$ cat src/rtl/logic_unit_pipe.sv
// logic_unit_pipe: registered bitwise logic unit with valid/ready handshake.
// Eight bitwise ops on WIDTH-bit operands, one-cycle latency, an accumulator
// selectable as operand A, and registered zero/negative status flags.
// Optional feature macro: LOGIC_UNIT_PARITY_EN adds a registered flag_parity
// output (XOR-reduction of the result, 1 = odd number of ones).
module logic_unit_pipe #(
    parameter int unsigned      WIDTH    = 8,
    parameter logic [WIDTH-1:0] ACC_INIT = '0
) (
    input  logic             clk,
    input  logic             rst,
    input  logic             in_valid,
    output logic             in_ready,
    input  logic [2:0]       op,
    input  logic             acc_sel,
    input  logic [WIDTH-1:0] a,
    input  logic [WIDTH-1:0] b,
    output logic             out_valid,
    input  logic             out_ready,
    output logic [WIDTH-1:0] out_z,
    output logic             flag_zero,
    output logic             flag_neg,
    output logic [WIDTH-1:0] acc_q
`ifdef LOGIC_UNIT_PARITY_EN
    ,
    output logic             flag_parity
`endif
);

    logic             valid_reg;
    logic [WIDTH-1:0] z_reg;
    logic             zero_reg;
    logic             neg_reg;
    logic [WIDTH-1:0] acc_reg;
    logic [WIDTH-1:0] opnd_a;
    logic [WIDTH-1:0] result;
    logic             accept;

    // A new operand set may enter whenever the result slot is empty or is
    // being drained this same cycle; in_valid never gates readiness.
    assign in_ready = !valid_reg || out_ready;
    assign accept   = in_valid && in_ready;

    // Operand A comes from the accumulator when requested; since the
    // accumulator loads on the accepting edge, chained ops need no bubble.
    assign opnd_a = acc_sel ? acc_reg : a;

    // Each result bit is an 8-entry truth-table lookup indexed by op.
    for (genvar gi = 0; gi < int'(WIDTH); gi++) begin : g_bit
        logic [7:0] bit_tt;
        assign bit_tt = {
            b[gi],                        // 111 pass B
            ~opnd_a[gi],                  // 110 not A
            ~(opnd_a[gi] ^ b[gi]),        // 101 xnor
            ~(opnd_a[gi] | b[gi]),        // 100 nor
            ~(opnd_a[gi] & b[gi]),        // 011 nand
            opnd_a[gi] ^ b[gi],           // 010 xor
            opnd_a[gi] | b[gi],           // 001 or
            opnd_a[gi] & b[gi]            // 000 and
        };
        assign result[gi] = bit_tt[op];
    end

    // Result, flags and accumulator load together on accept; a drain with no
    // new accept only clears out_valid, leaving data and flags untouched.
    always_ff @(posedge clk) begin
        if (rst) begin
            valid_reg <= 1'b0;
            z_reg     <= '0;
            zero_reg  <= 1'b0;
            neg_reg   <= 1'b0;
            acc_reg   <= ACC_INIT;
        end else if (accept) begin
            valid_reg <= 1'b1;
            z_reg     <= result;
            zero_reg  <= (result == '0);
            neg_reg   <= result[WIDTH-1];
            acc_reg   <= result;
        end else if (valid_reg && out_ready) begin
            valid_reg <= 1'b0;
        end
    end

`ifdef LOGIC_UNIT_PARITY_EN
    logic parity_reg;

    // Parity is registered alongside out_z so it always describes it.
    always_ff @(posedge clk) begin
        if (rst) begin
            parity_reg <= 1'b0;
        end else if (accept) begin
            parity_reg <= ^result;
        end
    end

    assign flag_parity = parity_reg;
`endif

    assign out_valid = valid_reg;
    assign out_z     = z_reg;
    assign flag_zero = zero_reg;
    assign flag_neg  = neg_reg;
    assign acc_q     = acc_reg;

endmodule

$ cat config.mk
export PLATFORM = ihp-sg13g2
export DESIGN_NAME = logic_unit_pipe
export DESIGN_NICKNAME = d
export VERILOG_FILES = /design/src/rtl/logic_unit_pipe.sv
export SDC_FILE = /design/constraint.sdc
export NUM_CORES = 1
export LEC_CHECK = 0
export ABC_AREA = 1
export BUFFER_PORTS_ARGS = -buffer_cell sg13g2_buf_4
export CAP_MARGIN = 5
export CORE_ASPECT_RATIO = 1.75
export CORE_MARGIN = 20
export CORE_UTILIZATION = 25
export CTS_BUF_LIST = sg13g2_buf_8
export DETAILED_ROUTE_END_ITERATION = 10
export PLACE_DENSITY = 0.54
export SYNTH_ARGS = -nofsm -noshare
export SYNTH_HDL_FRONTEND = slang
export SYNTH_SLANG_ARGS = --single-unit
$ cat constraint.sdc
create_clock -name clk -period 1.5 [get_ports clk]
set_input_delay 0.15 -clock clk [delete_from_list [all_inputs] [get_ports clk]]
set_output_delay 0.15 -clock clk [all_outputs]
set_load 0.02 [all_outputs]
==> flow_summary.toml, run 1 <==
[timing]
setup_ws_ns = 0.348
final.setup_skew_ns = 0.000451
finalMaxSlewViolations = 0
rsz0062_at_grt = "false"
final-hold-violation-count = 0
maxSlewHeadroom = 0.917
whs_ns = 0.164
period_minus_slack_ns = 1.15
setup_tns_ns = 0
finalCritPeriodShare = 0.768
setup_violations = 0
drv_fanout = 0
max_freq_ghz = 0.868
worst_slew_pin_slew_ns = 0.208

[placed_design]
place_ws_ns = 0.204
gp_congestion = 0.482
port_buffers = 43
dp_hpwl_um = 4470

[cts]
numCtsBuffers = 3
cts.sinks = 10
clk_latency_ns = 0.12
cts_root_buf = "buf_8"
postCtsSetupRepairBufs = 0
cts_max_level = 1
cts_tree = "done"
hold_buffers = 0
cts_resized = 0
clk_path_buf_depth = 2
cts.clk_slew.worst_paths_ns = 0.02

[finish]
drive_gt1_frac = 0.231
finalNetCount = 286
multi_input_area_mm2 = 0.00137
fillers = 615
regArea_um2 = 490
antennaDiodeCount = 0
mostFrequentLayoutCells = "nand2_1 (73), buf_4 (43), nor2_1 (23)"
final_common_cell = "nand2_1"
area_growth_pct = 29.4

[setup_path]
crit_fanout = 8
crit_path_start = "acc_sel"
critPathCaptureType = "register"
start_kind = "primary input"
crit_end = "flag_zero"
crit_type = "primary input to register"
rrSetupSlack_ns = 0.44
r2r_start = "out_z[7]"
reg2regPathDepth = 8
required_ns = 1.50
reg2reg_to = "flag_zero"
arrival_ns = 1.16

[global_routing]
antenna_found_initial = 0
grt_overflow = 0
grt_use_total = 0.0403
grt_pass1_vias = 1304
grt_max_degree = 9
grt_pass1_wl_um = 8120

[synthesis]
synth_cells = 213
synth_cell_types = 21
yosysSeqAreaShare = 0.226
syn_avg_cell_area_um2 = 10.2
yosys_warnings = 1
synth-seq-cells = 10
netlist_area_mm2 = 0.00216

[routing]
num_vias = 1321
ant_nets = 0
dr.pass1.iters = 4
wl_metal2_um = 3200
wl_metal4_um = 60
drt_iter0_markers = 36
drc = 0
wirelength_um = 5070
vias_per_cell = 5.08
wire_per_inst_um = 19.5
wl_metal3_um = 1800

[power_and_ir_drop]
power_density_mw_per_mm2 = 313
ir_drop_mv = 1.23
leakagePower_nw = 342

[run_status]
status = "complete, no violations"

[floorplan]
dieArea_mm2 = 0.0180
fp.dieW_um = 110
start_util = 0.264
coreArea_mm2 = 0.00821
nWellTaps = 0
io_pins = 44
placementRows = 31
die_height_um = 163

[worst_hold_path]
hold_class = "primary input to register"

[job]
cap_violations = 0
## critical path, cell delays in order
cell and delay, ns:
buf_4 0.08, buf_2 0.13, inv_2 0.07, nand2_1 0.05
nand2_2 0.07, nor2_1 0.09, nand2_1 0.06, nand2_1 0.04
nor2_1 0.04, nor2_1 0.09, nand2_1 0.08, nor3_2 0.09
nand2_2 0.06, a21oi_2 0.06
## power by group
group	switching, mW	internal, mW
logic	0.146	0.122
registers	0.0146	0.385
clock network	0.0621	0.147
total	0.222	0.654
## how the worst min path moves through the flow
stage / from / to / slack, ns / depth (start not counted)
4_1_cts: rst / flag_zero / 0.16 / 2
5_1_grt: rst / flag_zero / 0.16 / 2
6_report: rst / flag_zero / 0.16 / 2
3_5_place_dp: rst / flag_zero / 0.29 / 2
3_3_place_gp: rst / flag_zero / 0.29 / 2
2_1_floorplan: rst / flag_zero / 0.20 / 1
## state kept, by name, summed over array words and instances (netlist names)
register and count:
flag_zero 1, out_valid 1, out_z 8
## cells by family (layout without fill, tap and decap cells)
| group | after synthesis | count (layout) | synth area share |
|---|---|---|---|
| simple gates | 135 | 135 | 0.499 |
| buf+inv | 36 | 74 | 0.137 |
| compound gates | 31 | 31 | 0.134 |
| flops | 10 | 10 | 0.226 |
| other cells | 1 | 10 | 0.00335 |
## layer usage
metal | vias up | part of all wire | track usage
Metal1 | 760 | - | -
Metal2 | 547 | 0.63 | 0.119
Metal3 | 14 | 0.36 | 0.0513
Metal4 | 0 | 0.012 | 0
Metal5 | - | 0 | 0
## cell type report
type                            count  area share
Multi-Input combinational cell    166       0.489
Timing Repair Buffer               52       0.247
Sequential cell                    10       0.175
Inverter                           19      0.0382
Tie cell                           10      0.0259
Clock buffer                        3      0.0253
## cell usage after synthesis
library cell,instances,share of area
a21oi_1,13,0.054
a21oi_2,1,0.0067
a22oi_1,2,0.010
buf_1,10,0.034
buf_2,2,0.0084
buf_4,2,0.013
buf_8,3,0.033
dfrbpq_1,10,0.23
inv_1,17,0.043
inv_2,2,0.0067
nand2_1,73,0.24
nand2_2,5,0.025
nand2b_1,2,0.0084
nand3_1,17,0.071
nand4_1,3,0.015
nor2_1,23,0.077
nor2_2,4,0.020
nor2b_1,7,0.029
nor3_2,1,0.0075
o21ai_1,15,0.063
tiehi,1,0.0034
## per-stage QoR
step           cell area (µm²)  utilization  instances  power (mW)
2_1_floorplan             2230            -        222       0.568
4_1_cts                   2800        0.341        260       0.888
5_1_grt                   2800        0.341        260       0.923
3_5_place_dp              2730        0.333        257       0.675
3_3_place_gp              2730        0.333        257       0.675
6_report                  2800        0.341        260       0.877
(Power assumes the default switching activity.)
==> run 2: changes to the inputs <==
- PLACE_DENSITY: 0.54 -> 0.55
- clock period: 1.5 -> 1 ns (I/O delays scaled with it)
==> run 2 against run 1 <==
Net effect: the run now ends with negative setup slack unresolved; final area increased by 14%; sequential share of layout area decreased by 2.0 points; clock power increased by 53%; largest cell class unchanged; largest power group unchanged.
==> flow_summary.toml, run 2 (same netlist as run 1, synthesis figures left out) <==
[global_routing]
use_metal4 = 0
grt_pass1_wl_um = 8640
grt_pass1_vias = 1438
grt_max_degree = 9
grt_overflow = 0
grt_use_total = 0.0428
use_metal2 = 0.122
grt-busiest-layer = "Metal2"
antenna_found_initial = 0
grt.metal3_usage = 0.0584

[cts]
clk_path_buf_depth = 2
clk_latency_ns = 0.12
numCtsBuffers = 3
cts.sinks = 10
cts_max_level = 1
hold_buffers = 0
cts.clk_slew.worst_paths_ns = 0.03
cts_tree = "done"
cts_root_buf = "buf_8"

[finish]
final_core_util = 0.390
design_area_mm2 = 0.00320
finalNetCount = 318
mostFrequentLayoutCells = "nand2_1 (62), buf_4 (43), buf_1 (32)"
drive_gt1_frac = 0.315
area_growth_pct = 47.9
final_common_cell = "nand2_1"
finalNonFillerCells = 292
fillers = 578
largest_reg_flops = 8
antennaDiodeCount = 0

[setup_path]
start_kind = "register"
reg2regPathDepth = 11
critPathCaptureType = "register"
crit_end = "flag_zero"
crit_type = "register to register"
reg2reg_to = "flag_zero"
required_ns = 1.00
arrival_ns = 1.01
crit_path_start = "out_z[0]"
crit_fanout = 4
rrSetupSlack_ns = -0.01
r2r_start = "out_z[0]"

[power_and_ir_drop]
power_frac_comb = 0.356
power_density_mw_per_mm2 = 441
power.total_mw = 1.41
ir_drop_mv = 3.96
seqPwrFrac = 0.419
swShare = 0.262
switching_power_uw = 370
clockPowerShare = 0.226
internal_power_mw = 1.04
leakagePower_nw = 327

[placed_design]
gp_congestion = 0.484
dpl_cell_area_mm2 = 0.00300
port_buffers = 43
dp_hpwl_um = 4680
place_ws_ns = -0.119
dp.cells = 284

[timing]
final-hold-violation-count = 0
period_minus_slack_ns = 1.01
setup_ws_ns = -0.00994
final.setup_skew_ns = 0.00137
whs_ns = 0.106
rsz0062_at_grt = "true"
setup_tns_ns = -0.00994
maxSlewHeadroom = 0.912
worst_slew_pin_slew_ns = 0.221
finalMaxSlewViolations = 0
setup_violations = 1
finalCritPeriodShare = 1.01
drv_fanout = 0
max_freq_ghz = 0.990

[floorplan]
placementRows = 31
dieArea_mm2 = 0.0180
nWellTaps = 0
coreArea_mm2 = 0.00821
start_util = 0.264
fp.dieW_um = 110
die_height_um = 163
io_pins = 44

[job]
cap_violations = 0

[routing]
num_vias = 1410
drc = 0
ant_nets = 0
drt_iter0_markers = 61
wirelength_um = 5400
vias_per_cell = 4.83
dr.pass1.iters = 4
wire_per_inst_um = 18.5

[run_status]
violations = "negative setup slack"
status = "complete, but fails checks"

[worst_hold_path]
hold_class = "primary input to register"
==> run 2: cell types whose count changed in the layout (fill, tap and decap cells not counted), moves of 3 or more <==
| cell | delta |
|---|---|
| nand2_1 | -11 |
| buf_8 | +5 |
| nand2_2 | +11 |
| dfrbpq_1 | -3 |
| dfrbpq_2 | +3 |
| buf_2 | +3 |
| buf_1 | +24 |
| nor2_2 | +7 |
| nor2_1 | -7 |
==> run 2: cell type report <==
class	count	area, µm²	area share
repair buffers	84	1010	0.316
flip-flops and latches	10	495	0.155
clock buffers	3	70.8	0.0221
inverters	19	109	0.0340
tie cells	10	72.6	0.0227
multi-input cells	166	1440	0.451
==> run 2: power groups by stage <==
stage | logic (mW) | registers (mW) | clock network (mW)
global placement | 0.474 | 0.592 | 0
global route | 0.557 | 0.595 | 0.331
finish | 0.503 | 0.592 | 0.319
CTS | 0.485 | 0.589 | 0.324
floorplan | 0.240 | 0.613 | 0
detailed placement | 0.475 | 0.593 | 0
==> run 2: layer usage <==
metal | wire length, µm | part of all wire
Metal2 | 3320 | 0.62
Metal3 | 2060 | 0.38
Metal4 | 19 | 0.0035
Metal5 | 0 | 0
==> run 2: worst min-delay path by stage <==
stage	cells past startpoint	slack [ns]	startpoint	end
after floorplan	1	0.15	rst	flag_zero
after global placement	2	0.24	rst	flag_zero
after detailed placement	2	0.23	rst	flag_zero
after CTS	2	0.10	rst	flag_zero
after global routing	2	0.10	rst	flag_zero
final	2	0.11	rst	flag_zero
==> run 2: timing repair <==
item                                   CTS  global route
setup endpoints to repair                1             6
pin swaps                               10            10
endpoints found under the hold margin    0             0
gates resized for setup                  4            21
setup buffers                            2             4
==> run 2: worst max-delay path, cell delays in order, from the launching register on <==
cell and delay, ns:
dfrbpq_2 0.18, nand2_2 0.03, o21ai_1 0.11, nor2_1 0.11, nand2_1 0.08, nand2_2 0.04, nor2_2 0.04, nor2_2 0.07
nand2_2 0.06, nor2_2 0.07, nand2_2 0.05, a21oi_2 0.05
==> run 3: changes to the inputs <==
- SETUP_SLACK_MARGIN: not set -> 0.15
==> run 3 against run 2 <==
Net effect: the run now ends clean; count of clock-buffer cells in the layout is the same; die area is the same; hold slack gained 0.0061 ns; final area grew 0.11%; combinational power shrank 1%.
==> flow_summary.toml, run 3 (same netlist as run 1, synthesis figures left out) <==
[cts]
hold_buffers = 0
cts.clk_slew.worst_paths_ns = 0.03
clk_path_buf_depth = 2
numCtsBuffers = 3
clk_latency_ns = 0.12
cts_root_buf = "buf_8"
cts_max_level = 1
cts.sinks = 10
cts_tree = "done"

[floorplan]
io_pins = 44
dieArea_mm2 = 0.0180
start_util = 0.264
die_height_um = 163
placementRows = 31
nWellTaps = 0
coreArea_mm2 = 0.00821
fp.dieW_um = 110

[power_and_ir_drop]
switching_power_uw = 374
ir_drop_mv = 2.09
seqPwrFrac = 0.423
power_frac_comb = 0.350
clockPowerShare = 0.227
power_density_mw_per_mm2 = 442
swShare = 0.263
leakagePower_nw = 324
internal_power_mw = 1.04

[routing]
wirelength_um = 5400
vias_per_cell = 4.66
num_vias = 1366
drt_iter0_markers = 66
drc = 0
ant_nets = 0
wire_per_inst_um = 18.4
dr.pass1.iters = 4

[setup_path]
crit_fanout = 2
critPathCaptureType = "register"
crit_type = "register to register"
required_ns = 1.01
start_kind = "register"
arrival_ns = 0.99

[timing]
period_minus_slack_ns = 0.987
max_freq_ghz = 1.01
maxSlewHeadroom = 0.921
final-hold-violation-count = 0
final.setup_skew_ns = 0.00113
setup_violations = 0
rsz0062_at_grt = "true"
drv_fanout = 0
finalCritPeriodShare = 0.987
worst_slew_pin_slew_ns = 0.198
finalMaxSlewViolations = 0

[placed_design]
gp_congestion = 0.482
dpl_cell_area_mm2 = 0.00300
port_buffers = 43
dp.cells = 284
dp_hpwl_um = 4770

[global_routing]
grt_overflow = 0
antenna_found_initial = 0
grt_pass1_wl_um = 8800
grt_max_degree = 9
grt_pass1_vias = 1467
grt_use_total = 0.0434

[finish]
antennaDiodeCount = 0
design_area_mm2 = 0.00321
drive_gt1_frac = 0.355
largest_reg_flops = 8
finalNetCount = 318
mostFrequentLayoutCells = "nand2_1 (60), buf_4 (46), buf_1 (33)"
final_common_cell = "nand2_1"
finalNonFillerCells = 293
area_growth_pct = 48.1

[job]
cap_violations = 0

[run_status]
status = "complete, no violations"

[worst_hold_path]
hold_class = "primary input to register"
## run 3: changes by cell type in the layout (fill, tap and decap cells not counted), moves of 2 or more
| cell | previous run | this run |
|---|---|---|
| a21oi_1 | 12 | 9 |
| dfrbpq_1 | 7 | 1 |
| dfrbpq_2 | 3 | 9 |
| nand2_2 | 16 | 18 |
| buf_4 | 43 | 46 |
| nand2_1 | 62 | 60 |
| nor2_1 | 16 | 13 |
| buf_8 | 8 | 4 |
| a21oi_2 | 2 | 5 |
| nor2_2 | 11 | 14 |
## run 3: area by class of cell
type                    instances  area (µm²)
clock buffers                   3        70.8
clock inverters                 1        5.44
fillers                       589        5010
inverters                      19         109
multi-input cells             166        1480
flip-flops and latches         10         506
tie cells                      10        72.6
repair buffers                 84         967
## run 3: power groups by stage
stage	clock network [mW]	registers (mW)	logic, mW
2_1_floorplan	0	0.623	0.244
3_3_place_gp	0	0.604	0.465
3_5_place_dp	0	0.604	0.466
4_1_cts	0.329	0.600	0.481
5_1_grt	0.340	0.602	0.555
6_report	0.323	0.599	0.496
## run 3: timing repair
action,CTS,global route
gates resized for setup,11,14
setup endpoints to repair,8,9
setup buffers,1,4
pin swaps,13,12
## run 3: stage by stage
stage | power, mW | setup TNS, ns | util | setup WS, ns | hold WS [ns]
global placement | 1.07 | -0.274 | 0.365 | -0.158 | 0.241
CTS | 1.41 | 0 | 0.380 | 0.0211 | 0.108
detailed placement | 1.07 | -0.312 | 0.365 | -0.165 | 0.241
floorplan | 0.866 | 0 | - | 0.0650 | 0.150
global route | 1.50 | -0.181 | 0.390 | -0.0851 | 0.108
finish | 1.42 | 0 | 0.390 | 0.0126 | 0.112
## run 3: layer usage
metal   up-vias  share of wire  wire (µm)  global-route usage
Metal3        2           0.36       1930              0.0569
Metal4        0         0.0046         25                   0
Metal2      544           0.64       3440               0.126
Metal5        -              0          0                   0
Metal1      820              -          -                   -
## run 3: final timing paths
| kind | start | to | slack (ns) | depth (start not counted) |
|---|---|---|---|---|
| worst max-delay path | out_z[6] | flag_zero | 0.01 | 10 |
| worst max register to register | out_z[6] | flag_zero | 0.01 | 10 |
| worst min-delay path | rst | flag_zero | 0.11 | 2 |
| worst min register to register | flag_zero | flag_zero | 0.31 | 2 |
## run 3: critical path, stage by stage (launching register included)
cell and delay (ns):
dfrbpq_2 0.19, nand2_2 0.04, o21ai_1 0.06, nand2_1 0.10, o21ai_1 0.12, nor2_2 0.05, nor2_2 0.07, nand2_2 0.06
nor2_2 0.06, nand2_2 0.06, a21oi_2 0.05
